`config.mk`:
```
export PLATFORM = ihp-sg13g2
export DESIGN_NAME = io_controller
export DESIGN_NICKNAME = d
export VERILOG_FILES = /design/src/rtl/io_pkg.sv /design/src/rtl/io_debounce.sv /design/src/rtl/io_controller.sv
export SDC_FILE = /design/constraint.sdc
export NUM_CORES = 1
export LEC_CHECK = 0
export BUFFER_PORTS_ARGS = -buffer_cell sg13g2_buf_2
export CORE_ASPECT_RATIO = 0.7
export CORE_UTILIZATION = 59
export DETAILED_ROUTE_END_ITERATION = 10
export PLACE_DENSITY = 0.8
export SLEW_MARGIN = 10
export SYNTH_ARGS = -nofsm -noshare
export SYNTH_HDL_FRONTEND = slang
export SYNTH_SLANG_ARGS = --single-unit
```
`constraint.sdc`:
```
create_clock -name clk -period 1.1 [get_ports clk]
set_input_delay 0.11 -clock clk [delete_from_list [all_inputs] [get_ports clk]]
set_output_delay 0.11 -clock clk [all_outputs]
set_load 0.005 [all_outputs]
```
`src/rtl/io_pkg.sv`:
```
// Shared types and the address decoder for the MC14500B bit-addressed I/O block.
package io_pkg;

  localparam int unsigned IO_MIN_SYNC = 2;
  localparam int unsigned IO_IDX_W    = 16;

  typedef enum logic [1:0] {REG_OUT, REG_IN, REG_FLAG, REG_NONE} io_region_t;

  typedef struct packed {
    io_region_t            region;
    logic [IO_IDX_W-1:0]   index;
  } io_decode_t;

  // Map a bit address onto outputs, debounced inputs, edge flags or nothing.
  function automatic io_decode_t io_decode(input logic [31:0] address,
                                           input int unsigned o,
                                           input int unsigned i);
    io_decode_t d;
    d.region = REG_NONE;
    d.index  = '0;
    if (address < o) begin
      d.region = REG_OUT;
      d.index  = IO_IDX_W'(address);
    end else if (address < o + i) begin
      d.region = REG_IN;
      d.index  = IO_IDX_W'(address - o);
    end else if (address < o + 2 * i) begin
      d.region = REG_FLAG;
      d.index  = IO_IDX_W'(address - o - i);
    end
    return d;
  endfunction

endpackage

```
`src/rtl/io_debounce.sv`:
```
// One input channel: synchroniser chain, debounce counter, stable level and rise strobe.
module io_debounce
  import io_pkg::*;
#(
  parameter int unsigned SYNC_STAGES     = 2,
  parameter int unsigned DEBOUNCE_CYCLES = 16
) (
  input  logic clk,
  input  logic rst,
  input  logic pin,
  output logic stable,
  output logic rise
);

  if (SYNC_STAGES < IO_MIN_SYNC) begin : g_bad_sync
    $error("io_debounce: SYNC_STAGES must be at least %0d", IO_MIN_SYNC);
  end

  logic [SYNC_STAGES-1:0] sync_q;
  logic                   synced;
  logic                   stable_q;

  always_ff @(posedge clk) begin
    if (rst) sync_q <= '0;
    else     sync_q <= {sync_q[SYNC_STAGES-2:0], pin};
  end

  assign synced = sync_q[SYNC_STAGES-1];
  assign stable = stable_q;

  if (DEBOUNCE_CYCLES == 0) begin : g_bypass
    assign rise = synced & ~stable_q;

    always_ff @(posedge clk) begin
      if (rst) stable_q <= 1'b0;
      else     stable_q <= synced;
    end
  end else begin : g_count
    localparam int unsigned CNT_W = $clog2(DEBOUNCE_CYCLES + 1);

    logic [CNT_W-1:0] cnt_q;
    logic             accept;

    // rise is asserted in the cycle before the edge that lifts stable, so a flag can latch on that edge
    always_comb begin
      accept = (synced != stable_q) && (cnt_q == CNT_W'(DEBOUNCE_CYCLES - 1));
      rise   = accept & synced;
    end

    always_ff @(posedge clk) begin
      if (rst) begin
        cnt_q    <= '0;
        stable_q <= 1'b0;
      end else if (synced == stable_q) begin
        cnt_q <= '0;
      end else if (accept) begin
        cnt_q    <= '0;
        stable_q <= synced;
      end else begin
        cnt_q <= cnt_q + CNT_W'(1);
      end
    end
  end

endmodule

```
`src/rtl/io_controller.sv`:
```
// Clocked bit-addressed I/O block: output latches with readback, debounced inputs,
// and sticky rising-edge flags cleared by any write to their address.
module io_controller
  import io_pkg::*;
#(
  parameter int unsigned ADDR_WIDTH      = 6,
  parameter int unsigned INPUT_SIZE      = 8,
  parameter int unsigned OUTPUT_SIZE     = 8,
  parameter int unsigned SYNC_STAGES     = 2,
  parameter int unsigned DEBOUNCE_CYCLES = 16
) (
  input  logic                   clk,
  input  logic                   rst,
  input  logic                   write,
  input  logic                   data_in,
  output logic                   data_out,
  input  logic [ADDR_WIDTH-1:0]  address,
  input  logic [INPUT_SIZE-1:0]  input_pins,
  output logic [OUTPUT_SIZE-1:0] output_pins
);

  if (OUTPUT_SIZE + 2 * INPUT_SIZE > 2 ** ADDR_WIDTH) begin : g_bad_map
    $error("io_controller: address map does not fit in ADDR_WIDTH bits");
  end

  logic [OUTPUT_SIZE-1:0] out_q;
  logic [OUTPUT_SIZE-1:0] out_wr;
  logic [INPUT_SIZE-1:0]  flag_q;
  logic [INPUT_SIZE-1:0]  flag_clr;
  logic [INPUT_SIZE-1:0]  stable;
  logic [INPUT_SIZE-1:0]  rise;
  io_decode_t             dec;

  for (genvar n = 0; n < INPUT_SIZE; n++) begin : g_in
    io_debounce #(
      .SYNC_STAGES     (SYNC_STAGES),
      .DEBOUNCE_CYCLES (DEBOUNCE_CYCLES)
    ) u_debounce (
      .clk    (clk),
      .rst    (rst),
      .pin    (input_pins[n]),
      .stable (stable[n]),
      .rise   (rise[n])
    );
  end

  // Decode, per-bit write enables and the read mux.
  always_comb begin
    dec      = io_decode(32'(address), OUTPUT_SIZE, INPUT_SIZE);
    out_wr   = '0;
    flag_clr = '0;
    data_out = 1'b0;
    for (int unsigned n = 0; n < OUTPUT_SIZE; n++) begin
      if (dec.region == REG_OUT && dec.index == IO_IDX_W'(n)) begin
        out_wr[n] = write;
        data_out  = out_q[n];
      end
    end
    for (int unsigned n = 0; n < INPUT_SIZE; n++) begin
      if (dec.index == IO_IDX_W'(n)) begin
        if (dec.region == REG_IN) begin
          data_out = stable[n];
        end else if (dec.region == REG_FLAG) begin
          flag_clr[n] = write;
          data_out    = flag_q[n];
        end
      end
    end
  end

  // A rise on the same edge as a clear keeps the flag set.
  always_ff @(posedge clk) begin
    if (rst) begin
      out_q  <= '0;
      flag_q <= '0;
    end else begin
      for (int unsigned n = 0; n < OUTPUT_SIZE; n++) begin
        if (out_wr[n]) out_q[n] <= data_in;
      end
      for (int unsigned n = 0; n < INPUT_SIZE; n++) begin
        if (rise[n])          flag_q[n] <= 1'b1;
        else if (flag_clr[n]) flag_q[n] <= 1'b0;
      end
    end
  end

  assign output_pins = out_q;

endmodule

```
* Yosys cells after proc, flatten, opt, wreduce, memory -nomap -nowiden
Index checks and enable logic that the tools add are counted.
W data, S select, Z words.
** Operators by class
- Equal/unequal tests :: 33
- Muxes and demuxes :: 69
- Add/subtract/negate cells :: 10
- Reductions and logical operators :: 42
- Bitwise gates (word level) :: 16
- $lt $le $gt $ge :: 3
** Operators with widths (count)
- $mux W1 :: 66
- $eq A16 B3 Y1 const B :: 4
- $add A5 B1 Y5 const B :: 8
- $eq A5 B4 Y1 const B :: 8
- $mux W18 :: 2
- $eq A16 B2 Y1 const B :: 2
- $reduce_or A3 Y1 :: 8
- $mux W17 :: 1
- $eq A16 B1 Y1 const B :: 1
- $logic_and A1 B1 Y1 :: 16
- $logic_not A16 Y1 :: 1
- $reduce_and A2 Y1 :: 8
- $reduce_bool A2 Y1 :: 8
- $lt A6 B5 Y1 const B :: 2
- $and A1 B1 Y1 :: 8
- $eq A1 B1 Y1 :: 8
- $ne A1 B1 Y1 :: 8
- $not A1 Y1 :: 8
- $sub A7 B5 Y8 const B :: 1
- $sub A6 B4 Y7 const B :: 1
- $lt A6 B4 Y1 const B :: 1
- $eq A2 B1 Y1 const B :: 1
- $eq A2 B2 Y1 const B :: 1
- $logic_not A2 Y1 :: 1
** Storage, ports and cells
- Bits in registers :: 80
- Word-level logic and storage cells :: 213

* Depth between registers and ports, before layout
Gate-level depths: netlist of the first run.
- Depth in word-level cells :: 39
- Depth in mapped cells :: 7
- Mapped depth without buffers :: 6

* Hierarchy
From an unflattened synthesis of the first run, not the netlist that was laid out.
** Unflattened totals
- Cell total of the unflattened synthesis :: 395
- Area total of the unflattened synthesis :: 7103.1 um^2
** Modules (own cells, without submodules)
- io_debounce :: cells an instance 31, instances 8, area an instance 616.9 um^2, seq. area each 391.9 um^2
- io_controller :: cells an instance 147, instances 1, area an instance 2168.0 um^2, seq. area each 783.8 um^2

* Worst setup path after synthesis of the first run
No wires, ideal clock.
- Kind :: input port to output port
- From :: input port address[2]
- To :: output port data_out
- Stages on the path :: 7
- Arrival time :: 763 ps
- Path slack :: 227 ps
- Required time :: 990 ps
- Path buffers :: 1
- Path through :: buf_8 mux2_1 a22oi_1 nor2_1 nor4_2 a21oi_1 nand3b_1
** On the way
- Cells in the longest elaborated chain, start to end :: 39
- Elaborated cells on any way between the ends :: 59
** Ends and longest elaborated chain
- from (decl) :: RTL line io_controller.sv:17 : input logic [ADDR_WIDTH-1:0] address,
- $sub A6 B4 Y7 :: RTL line io_pkg.sv:26, io_pkg.sv:29
- $sub A7 B5 Y8 :: RTL line io_pkg.sv:29 : d.index = IO_IDX_W'(address - o - i);
- $mux W17 :: RTL line io_pkg.sv:27 : end else if (address < o + 2 * i) begin
- $mux W18 :: RTL line io_pkg.sv:24 : end else if (address < o + i) begin
- $mux W18 (*) :: RTL line io_pkg.sv:21 : if (address < o) begin
- $logic_not A16 Y1 :: RTL line io_controller.sv:54, io_controller.sv:60
- $logic_and A1 B1 Y1 :: RTL line io_controller.sv:54 : if (dec.region == REG_OUT && dec.index == IO_IDX_W'(n)) begin
- $mux W1 (8 in series) :: RTL line io_controller.sv:54
- [... 16 more ...]
- $mux W1 :: RTL line io_controller.sv:61 : if (dec.region == REG_IN) begin
- $mux W1 :: RTL line io_controller.sv:60 : if (dec.index == IO_IDX_W'(n)) begin
- $mux W1 :: RTL line io_controller.sv:63 : end else if (dec.region == REG_FLAG) begin
- $mux W1 :: RTL line io_controller.sv:61
- $mux W1 :: RTL line io_controller.sv:60
- $mux W1 :: RTL line io_controller.sv:63
- $mux W1 :: RTL line io_controller.sv:61
- $mux W1 (*) :: RTL line io_controller.sv:60
- to (decl) :: RTL line io_controller.sv:16 : output logic data_out,
Mark *: on every way between the ends. The rest lies on a longest branch, timed or not.

* Worst setup path in the final report of the first run
- From :: register g_in[0].u_debounce.stable_q
- To :: output port data_out
** On the way
- Cells in the longest elaborated chain, start to end :: 23
** Ends and longest elaborated chain
- from (decl) :: RTL line io_debounce.sv:21 : logic stable_q;
- from (signal assigned) :: RTL line io_debounce.sv:58 : stable_q <= synced;
- $mux W1 (*) :: RTL line io_controller.sv:61
- $mux W1 (*) :: RTL line io_controller.sv:60
- $mux W1 :: RTL line io_controller.sv:63
- $mux W1 :: RTL line io_controller.sv:61
- $mux W1 (*) :: RTL line io_controller.sv:60
- $mux W1 :: RTL line io_controller.sv:63
- $mux W1 :: RTL line io_controller.sv:61
- $mux W1 (*) :: RTL line io_controller.sv:60
- [... 7 more ...]
- $mux W1 :: RTL line io_controller.sv:61
- $mux W1 (*) :: RTL line io_controller.sv:60
- $mux W1 :: RTL line io_controller.sv:63
- $mux W1 :: RTL line io_controller.sv:61
- $mux W1 (*) :: RTL line io_controller.sv:60
- $mux W1 :: RTL line io_controller.sv:63
- $mux W1 :: RTL line io_controller.sv:61
- $mux W1 (*) :: RTL line io_controller.sv:60
Marks and branches as above.

==> results of run 1 <==
through the flow:
stage | cells | utilization | cell area (um2) | setup slack, ns | power, mW
6_report | 531 | 0.744 | 8320 | -0.222 | 6.01
3_5_place_dp | 503 | 0.692 | 7740 | -0.00954 | 4.22
5_1_grt | 531 | 0.744 | 8320 | -0.300 | 6.21
3_3_place_gp | 503 | 0.692 | 7740 | 0.0249 | 4.21
2_1_floorplan | 459 | - | 7460 | 0.227 | 4.17
4_1_cts | 531 | 0.744 | 8320 | -0.235 | 6.06
worst paths after layout:
check / to / startpoint / depth (start not counted) / slack (ns)
worst max-delay path: data_out / g_in[0].u_debounce.stable / 7 / -0.22
worst min-delay path: g_in[7].u_debounce.stable / rst / 3 / 0.09
worst min register to register: g_in[3].u_debounce.sync_q[1] / g_in[3].u_debounce.sync_q[0] / 1 / 0.26
worst max register to register: g_in[1].u_debounce.g_count.cnt_q[4] / g_in[1].u_debounce.g_count.cnt_q[0] / 4 / 0.15
logic make-up after synthesis:
group | share of synthesized area
simple gates | 0.236
flops | 0.569
compound gates | 0.0859
xor+xnor | 0.0675
buf+inv | 0.0290
mux | 0.0111
other cells | 0.00105
sequential cells by signal (all words and copies together), names as in the netlist:
register	cells
output_pins	8
flag_q	8
g_in.u_debounce.stable	8
g_in.u_debounce.sync_q	16
g_in.u_debounce.g_count.cnt_q	40
what timing repair did:
item	CTS	global route
setup endpoints to repair	1	1
gates resized for setup	6	0
setup buffers	1	0
hold buffers	10	0
pin swaps	6	0
endpoints found under the hold margin	10	0
layout by cell type, fill, tap and decap left out, types with 4 or more instances in the layout:
master	synthesis	final
a21oi_1	28	28
a22oi_1	9	9
buf_1	6	25
buf_2	1	31
buf_8	3	16
dfrbpq_1	80	76
dfrbpq_2	0	4
dlygate4sd3_1	0	10
nand2_1	36	36
nand2b_1	10	10
nand3_1	13	13
nand3b_1	10	10
nand4_1	11	11
nor2_1	63	62
nor2b_1	20	20
o21ai_1	25	25
tiehi	1	80
xnor2_1	11	11
xor2_1	21	21
layout make-up:
class	count	share of cell area
Sequential cell	80	0.472
Multi-Input combinational cell	284	0.333
Timing Repair Buffer	67	0.0769
Tie cell	80	0.0697
Clock buffer	17	0.0471
Inverter	3	0.00196
worst reg2reg max path, delay by kind of cell (launching register included):
family / cells / stage delay [ns]
AND/OR/NAND/NOR: 4 / 0.61
flip-flops: 1 / 0.23
power groups by stage:
stage / Clock [mW] / Sequential [mW] / Combinational [mW]
after floorplan: 0 / 4.02 / 0.144
final: 1.81 / 3.99 / 0.220
after CTS: 1.86 / 3.99 / 0.214
after global placement: 0 / 4.03 / 0.188
after global routing: 1.98 / 3.99 / 0.244
after detailed placement: 0 / 4.03 / 0.191
per-layer routing:
| layer | vias up | global-route usage |
|---|---|---|
| Metal1 | 1579 | - |
| Metal3 | 52 | 0.117 |
| Metal2 | 1186 | 0.176 |
| Metal4 | 0 | 0.000442 |
| Metal5 | - | 0 |
==> impl_results.md, run 1 <==
- Core area: between 10000 and 15000 um2
- Arrival time worst endpoint: 1.21 ns
- WP data required: approximately 0.99 ns
- Count of cell types in the netlist: 34
- # fillers: ~480
- N_taps: 0
- Max Clk Rate: roughly 0.76 GHz
- Period utilisation layout: 1.20
- Syn_area_per_cell: 18.1 um2
- Area growth from synthesis to layout: 20.9%
- Slew @ Worst Pin: around 0.25 ns
- Hold WC Path Type: input pin to register
- Top routing layer in use: Metal4
- Relative slew slack: 0.902
- Root Buffer: buf_4
- Die area: around 21000 um2
- CTS tree: built
- Delay-heaviest family, CP: simple AND/OR/NAND/NOR gates
- DR iter-0 viols: ~120
- Count leader, synth: dfrbpq_1
- Final Hold Viols: 0
- Clock Sinks: 80
- Power Density: 722 nW/um2
- Slowest stage delay, CP: about 0.19 ns
- Total GRT Usage: 0.0719
- Crit path max fanout: 2
- Pre-Repair DR Iteration Count: 4
- Die Ht: between 100 and 150 um
- Critical Path Source Type: register
- NetSw: roughly 850 uW
- WP buf/inv: 1
- Synth Flop Type: dfrbpq_1
- I/O pin count: 27
- Antenna violations before repair: 0
- Synth warnings: 1
- Fin crit period: approximately 1.3 ns
- Failing checks: max-fanout violations, negative setup slack
- Metal4 Wirelength: approximately 270 um
- Combinational share of power: 0.037
- Antenna cell count: 0
- GP Congestion: 0.480
- Area occupied by multi-input gates: 2770 um2
- Vias per cell: ~5.3
- Vias in the first global route: about 2900
- Final routed DRC violation total: 0
- H-tree level count: 4
- Worst-path clk slew: around 0.030 ns
- DIE WIDTH: 164 um
- Hold_ws: ~0.09 ns
- RSZ-0062 raised after global routing: yes
- CP cell instances: mux2_1 > a22oi_1 > nor3_2 > nor4_2 > a21oi_1 > nand3b_1 > buf_2
- Sw Share: 0.141
- Yosys top cell by area: dfrbpq_1
- Synthesized area: 6880 um2
- Wire length per cell: between 15 and 20 um
- Leakage: about 230 nW
- # rows: 23
- Max-fanout violation count: 1
- Clk_skew: 0.00381 ns
- Final worst slack: -0.222 ns
- Slowest cell on crit path: dfrbpq_2
- MaxCap Viol Count: 0
- Ratio of cells with drive above 1 in the final layout: 0.124
- Starting density of the core: 0.616
- Cells after Synth: 380
- Int Power: around 5.2 mW
- Largest net degree at the start of global routing: 17
- Metal3 WL: 4500 um
- Synth top area cells: dfrbpq_1 57%, nor2_1 6.6%, xor2_1 4.4%
- Clk pwr share: 0.300
- Area share of the largest cell type after synthesis: 0.569
- Register area: between 3000 and 4000 um2
- Kind of end point of the critical path: output port
- Post-Route WL: between 10000 and 15000 um
- Global-route wire length before repair: ~17000 um
- Critical path type: register to output port
- Worst-skew pair later-pin latency: 0.34 ns
- Yosys reg bits: 80
- Sequential share of the synthesized area: 0.569
- Synth top cells by count: 80 x dfrbpq_1, 63 x nor2_1, 36 x nand2_1
- Routed length on Metal2: 5250 um
- Total congestion overflow: 0
- Final Setup Violations: 1
- Detailed placement HPWL: between 7000 and 8000 um
- CTS Buf Count: 17
- Outcome: finished, violations left
- Sequential share of power: 0.663
- Worst VDD drop: ~0.0063 V
- CTS Buffer Depth: 2
- PortBufs: 26
- Slew Viols, Final: 0
- Final #Nets: between 500 and 600
- Final setup TNS: -0.222 ns
- Vias post-DR: around 2800
- Routed Antenna Nets: 0
Note: power is estimated with default switching activity, not from simulation.
==> run 2: changes to the inputs <==
Clock period 1.1 ns to 1.4 ns, I/O delays scaled along.
==> impl_results.md, run 2 (synthesis results as in run 1) <==
- CP cell instances: mux2_1 > a22oi_1 > nor3_1 > nor4_2 > a21oi_1 > nand3b_1 > buf_2 (was mux2_1 > a22oi_1 > nor3_2 > nor4_2 > a21oi_1 > nand3b_1 > buf_2)
- Die Ht: 125 um (unchanged)
- Total GRT Usage: 0.0730 (was 0.0719)
- Total power: 4.71 mW (was 6.01 mW)
- Antenna cell count: 0 (unchanged)
- Routed length on Metal2: 5700 um (was 5250 um)
- Commonest non-fill, non-tap cell in the layout: tiehi (unchanged)
- Most frequent cells in the layout: 80 x tiehi, 75 x dfrbpq_1, 62 x nor2_1 (was 80 x tiehi, 76 x dfrbpq_1, 62 x nor2_1)
- Area occupied by multi-input gates: 2760 um2 (was 2770 um2)
- Routed Antenna Nets: 0 (unchanged)
- N_taps: 0 (unchanged)
- Slew @ Worst Pin: 0.320 ns (was 0.247 ns)
- Worst-path clk slew: 0.03 ns (about the same)
- Post-Route WL: 10500 um (was 10000 um)
- Metal4 Wirelength: 349 um (was 266 um)
- CTS Buffer Depth: 2 (unchanged)
- Metal3 WL: 4430 um (was 4500 um)
- Critical Path Source Type: register (unchanged)
- Vias per cell: 5.51 (was 5.31)
- Slowest stage delay, CP: 0.19 ns (about the same)
- RSZ-0062 raised after global routing: yes (unchanged)
- Flip-flop count of the largest register after layout: 40 (unchanged)
- I/O pin count: 27 (unchanged)
- Final #Nets: 537 (was 551)
- Core area: 11200 um2 (unchanged)
- Period utilisation layout: 0.983
- Max Clk Rate: slightly above 0.7 GHz
- Max-fanout violation count: 1 (unchanged)
- Largest Register: g_in.u_debounce.g_count.cnt_q (unchanged)
- H-tree level count: 4 (unchanged)
- Largest net degree at the start of global routing: 17 (unchanged)
- Crit path max fanout: 3 (was 2)
- Ratio of cells with drive above 1 in the final layout: 0.116 (was 0.124)
- Pre-Repair DR Iteration Count: 4 (unchanged)
- Detailed placement HPWL: 8010 um (was 7560 um)
- Clock Sinks: 80 (unchanged)
- Slowest cell on crit path: dfrbpq_2 (unchanged)
- Final worst slack: 0.0244 ns (was -0.222 ns)
- Post-Place Worst Slack: 0.109 ns (was -0.00954 ns)
- Starting density of the core: 0.616 (unchanged)
- Failing checks: max-fanout violations (was max-fanout violations, negative setup slack)
- Arrival time worst endpoint: 1.24 ns (was 1.21 ns)
- Worst-skew pair later-pin latency: 0.33 ns (was 0.34 ns)
- Final routed DRC violation total: 0 (unchanged)
- Outcome: finished, violations left (unchanged)
- Worst VDD drop: 0.00474 V (was 0.00625 V)
- Wire length per cell: 20.3 um (was 18.9 um)
- # rows: 23 (unchanged)
- DR iter-0 viols: 182 (was 123)
- Final Hold Viols: 0 (unchanged)
- Slew Viols, Final: 0 (unchanged)
- Fin crit period: ~1.4 ns
- Hold WC Path Type: input pin to register (unchanged)
- Largest registers: g_in.u_debounce.g_count.cnt_q x40, g_in.u_debounce.sync_q x16 (unchanged)
- Clk_skew: 0.00361 ns (was 0.00381 ns)
- DIE WIDTH: 164 um (unchanged)
- Die area: 20600 um2 (unchanged)
- WP data required: 1.26 ns (was 0.99 ns)
- Global-route wire length before repair: 17000 um (was 16900 um)
- Vias post-DR: 2849 (was 2817)
- Vias in the first global route: 2904 (was 2934)
- PortBufs: 26 (unchanged)
- # fillers: 502 (was 476)
- Antenna violations before repair: 0 (unchanged)
- Final Setup Violations: 0 (was 1)
- Total congestion overflow: 0 (unchanged)
- CTS tree: built (unchanged)
- Register area: 3930 um2 (about the same)
- Kind of end point of the critical path: output port (unchanged)
- Critical path type: register to output port (unchanged)
- Root Buffer: buf_4 (unchanged)
- MaxCap Viol Count: 0 (unchanged)
- Power Density: 575 nW/um2 (was 722 nW/um2)
- CTS Buf Count: 17 (unchanged)
- Leakage: 226 nW (about the same)
- Relative slew slack: 0.873 (was 0.902)
- GP Congestion: 0.480 (about the same)
- Area growth from synthesis to layout: 19.0% (was 20.9%)
==> run 2: cell count changes in the layout (fill, tap and decap cells not counted) <==
cell and delta:
buf_1 -7, dfrbpq_1 -1, dlygate4sd3_1 -1, nor3_1 +1
buf_2 -5, buf_4 -1, dfrbpq_2 +1, nor3_2 -1
==> run 2: final timing paths <==
kind / start / endpoint / slack [ns] / cells after the start
worst max-delay path: output_pins[0] / data_out / 0.02 / 7
worst min-delay path: data_in / output_pins[2] / 0.04 / 3
worst max register to register: g_in[1].u_debounce.g_count.cnt_q[0] / g_in[1].u_debounce.g_count.cnt_q[2] / 0.43 / 4
worst min register to register: g_in[0].u_debounce.sync_q[0] / g_in[0].u_debounce.sync_q[1] / 0.26 / 1
==> run 2: where the power goes <==
| part | switching, mW | internal, mW | total, mW |
|---|---|---|---|
| Clock | 0.553 | 0.860 | 1.41 |
| Sequential | 0.0126 | 3.12 | 3.13 |
| Combinational | 0.0969 | 0.0686 | 0.166 |
==> run 2: what timing repair did <==
item                                    CTS  global route
endpoints found under the setup margin    1             1
hold endpoints to repair                  8             1
gates resized for setup                   6             0
hold buffers                              8             1
pin swaps                                 4             0
gates cloned                              0             0
setup buffers                             1             0
==> run 2: metrics by stage <==
stage / hold WS, ns / instances / setup TNS (ns) / cell area [um2] / utilization
3_5_place_dp: 0.254 / 490 / 0 / 7630 / 0.683
5_1_grt: 0.0183 / 517 / -0.0846 / 8190 / 0.732
6_report: 0.0404 / 517 / 0 / 8190 / 0.732
4_1_cts: 0.00833 / 516 / 0 / 8180 / 0.731
3_3_place_gp: 0.251 / 490 / 0 / 7630 / 0.683
2_1_floorplan: 0.230 / 459 / 0 / 7460 / -
==> run 2: metal layers <==
metal,GRT usage,part of all wire
Metal4,0.00133,0.033
Metal2,0.187,0.54
Metal3,0.112,0.42
Metal5,0,0
==> run 2: cell type report <==
class / count / area share
Sequential cell: 80 / 0.480
Tie cell: 80 / 0.0709
Timing Repair Buffer: 53 / 0.0627
Multi-Input combinational cell: 284 / 0.337
Inverter: 3 / 0.00199
Clock buffer: 17 / 0.0478
==> run 2: worst max-delay path, delay by kind of cell (launching register included) <==
family	cells	cell delay, ns
compound gates	2	0.18
buf+inv	1	0.10
flops	1	0.19
mux	1	0.11
simple gates	3	0.33
==> run 3: changes to the inputs <==
Settings changed: CORE_MARGIN from default to 20, SETUP_SLACK_MARGIN from default to 0.5, SKIP_LAST_GASP from default to 1.
==> impl_results.md, run 3 (synthesis results as in run 1) <==
- Outcome: finished, violations left (unchanged)
- Failing checks: max-fanout violations (unchanged)
- Final #Nets: 559 (was 537)
- Die area: 22000 um2 (was 20600 um2)
- Area occupied by multi-input gates: 2810 um2 (was 2760 um2)
- Total GRT Usage: 0.0721 (was 0.0730)
- Worst VDD drop: 0.00624 V (was 0.00474 V)
- GP Congestion: 0.517 (was 0.480)
- N_taps: 0 (unchanged)
- # fillers: 481 (was 502)
- Crit path max fanout: 2 (was 3)
- Critical path type: register to output port (unchanged)
- Final Core Density: 0.754 (was 0.732)
- Ratio of cells with drive above 1 in the final layout: 0.171 (was 0.116)
- Pre-Repair DR Iteration Count: 4 (unchanged)
- WP data required: 1.26 ns (about the same)
- CTS Buffer Depth: 2 (unchanged)
- Max-fanout violation count: 1 (unchanged)
- Fin crit period: 1.38 ns (about the same)
- Detailed placement HPWL: 8110 um (was 8010 um)
- Max Clk Rate: 0.725 GHz (was 0.727 GHz)
- Starting density of the core: 0.616 (unchanged)
- Largest registers: g_in.u_debounce.g_count.cnt_q x40, g_in.u_debounce.sync_q x16 (unchanged)
- Power Density: 562 nW/um2 (was 575 nW/um2)
- Worst-path clk slew: 0.03 ns (about the same)
- DR iter-0 viols: 158 (was 182)
- Hold WC Path Type: input pin to register (unchanged)
- Area growth from synthesis to layout: 22.5% (was 19.0%)
- H-tree level count: 4 (unchanged)
- Critical Path Source Type: register (unchanged)
- CTS tree: built (unchanged)
- Largest Register: g_in.u_debounce.g_count.cnt_q (unchanged)
- Die Ht: 130 um (was 125 um)
- Most frequent cells in the layout: 80 x tiehi, 58 x dfrbpq_1, 54 x nor2_1 (was 80 x tiehi, 75 x dfrbpq_1, 62 x nor2_1)
- Wire length per cell: 22.0 um (was 20.3 um)
- Clock Sinks: 80 (unchanged)
- # rows: 23 (unchanged)
- DIE WIDTH: 169 um (was 164 um)
- Final Hold Viols: 0 (unchanged)
- Post-Route WL: 11900 um (was 10500 um)
- Final Setup Violations: 0 (unchanged)
- MaxCap Viol Count: 0 (unchanged)
- Placed Cells: 491 (was 490)
- PortBufs: 26 (unchanged)
- Antenna cell count: 0 (unchanged)
- Cells on worst reg2reg path: 5 (was 4)
- I/O pin count: 27 (unchanged)
- Arrival time worst endpoint: 1.24 ns (about the same)
- Reg2Reg Setup Slack: 0.52 ns (was 0.43 ns)
- Relative slew slack: 0.872 (was 0.873)
- Hold_ws: 0.0598 ns (was 0.0404 ns)
- Root Buffer: buf_4 (unchanged)
- Cells on Worst Hold Path: 3 (unchanged)
- Flip-flop count of the largest register after layout: 40 (unchanged)
- Slew @ Worst Pin: 0.321 ns (was 0.320 ns)
- Leakage: 219 nW (was 226 nW)
- Slew Viols, Final: 0 (unchanged)
- Core area: 11200 um2 (unchanged)
- Final routed DRC violation total: 0 (unchanged)
- Final worst slack: 0.0215 ns (was 0.0244 ns)
- Total congestion overflow: 0 (unchanged)
- Largest net degree at the start of global routing: 17 (unchanged)
- Post-Place Worst Slack: 0.133 ns (was 0.109 ns)
- Clk_skew: 0.00488 ns (was 0.00361 ns)
- RSZ-0062 raised after global routing: yes (unchanged)
- Register area: 3960 um2 (was 3930 um2)
- Global-route wire length before repair: 18100 um (was 17000 um)
- Antenna violations before repair: 0 (unchanged)
- Vias in the first global route: 3041 (was 2904)
- Vias post-DR: 3032 (was 2849)
- Kind of end point of the critical path: output port (unchanged)
- Period utilisation layout: 0.985 (was 0.983)
- Vias per cell: 5.63 (was 5.51)
- Commonest non-fill, non-tap cell in the layout: tiehi (unchanged)
- Post-route insts no fill: 539 (was 517)
- Worst-skew pair later-pin latency: 0.34 ns (was 0.33 ns)
- CTS Buf Count: 17 (unchanged)
- Routed Antenna Nets: 0 (unchanged)
==> run 3: cell count changes in the layout (fill, tap and decap cells not counted), sizes merged <==
| cell | change |
|---|---|
| buf | +22 |
==> run 3: worst max-delay path: stages (launching register included) <==
cell	delay (ns)
dfrbpq_2	0.19
mux2_1	0.11
a22oi_1	0.11
nor3_2	0.06
nor4_2	0.15
a21oi_1	0.08
nand3b_1	0.11
buf_2	0.10
==> run 3: routing by layer <==
metal | GRT usage | vias up | wire length (um)
Metal5 | 0 | - | 0
Metal1 | - | 1591 | -
Metal3 | 0.116 | 77 | 5140
Metal4 | 0.00245 | 0 | 437
Metal2 | 0.177 | 1364 | 6300
==> run 3: final cells by class <==
| type | count | area share |
|---|---|---|
| clock buffer | 17 | 0.0465 |
| inverter | 3 | 0.00194 |
| sequential | 80 | 0.469 |
| timing repair buffer | 75 | 0.0807 |
| tie | 80 | 0.0688 |
| multi-input combinational | 284 | 0.333 |
==> run 3: power by group <==
group | switching [mW] | internal, mW
clock network | 0.570 | 0.861
logic | 0.103 | 0.0710
registers | 0.0128 | 3.12
==> run 3: repair_timing <==
| item | 4_1_cts | 5_1_grt |
|---|---|---|
| endpoints found under the setup margin | 19 | 31 |
| resized for setup | 8 | 26 |
| pin swaps | 13 | 21 |
| setup buffers | 8 | 14 |
| cloned | 0 | 0 |
| hold buffers | 9 | 0 |
| endpoints found under the hold margin | 9 | 0 |
==> run 3: per-stage QoR <==
step                total power, mW  cell area, um2  TNS, ns
floorplan                      3.28            7490        0
global placement               3.31            7650        0
detailed placement             3.31            7650        0
CTS                            4.76            8260        0
global route                   4.88            8430  -0.0686
finish                         4.74            8430        0
==> run 3: final timing paths <==
path,from,to
worst max-delay path,output_pins[0],data_out
worst min-delay path,data_in,output_pins[1]
worst max register to register,g_in[3].u_debounce.g_count.cnt_q[0],g_in[3].u_debounce.stable
worst min register to register,g_in[6].u_debounce.sync_q[0],g_in[6].u_debounce.sync_q[1]
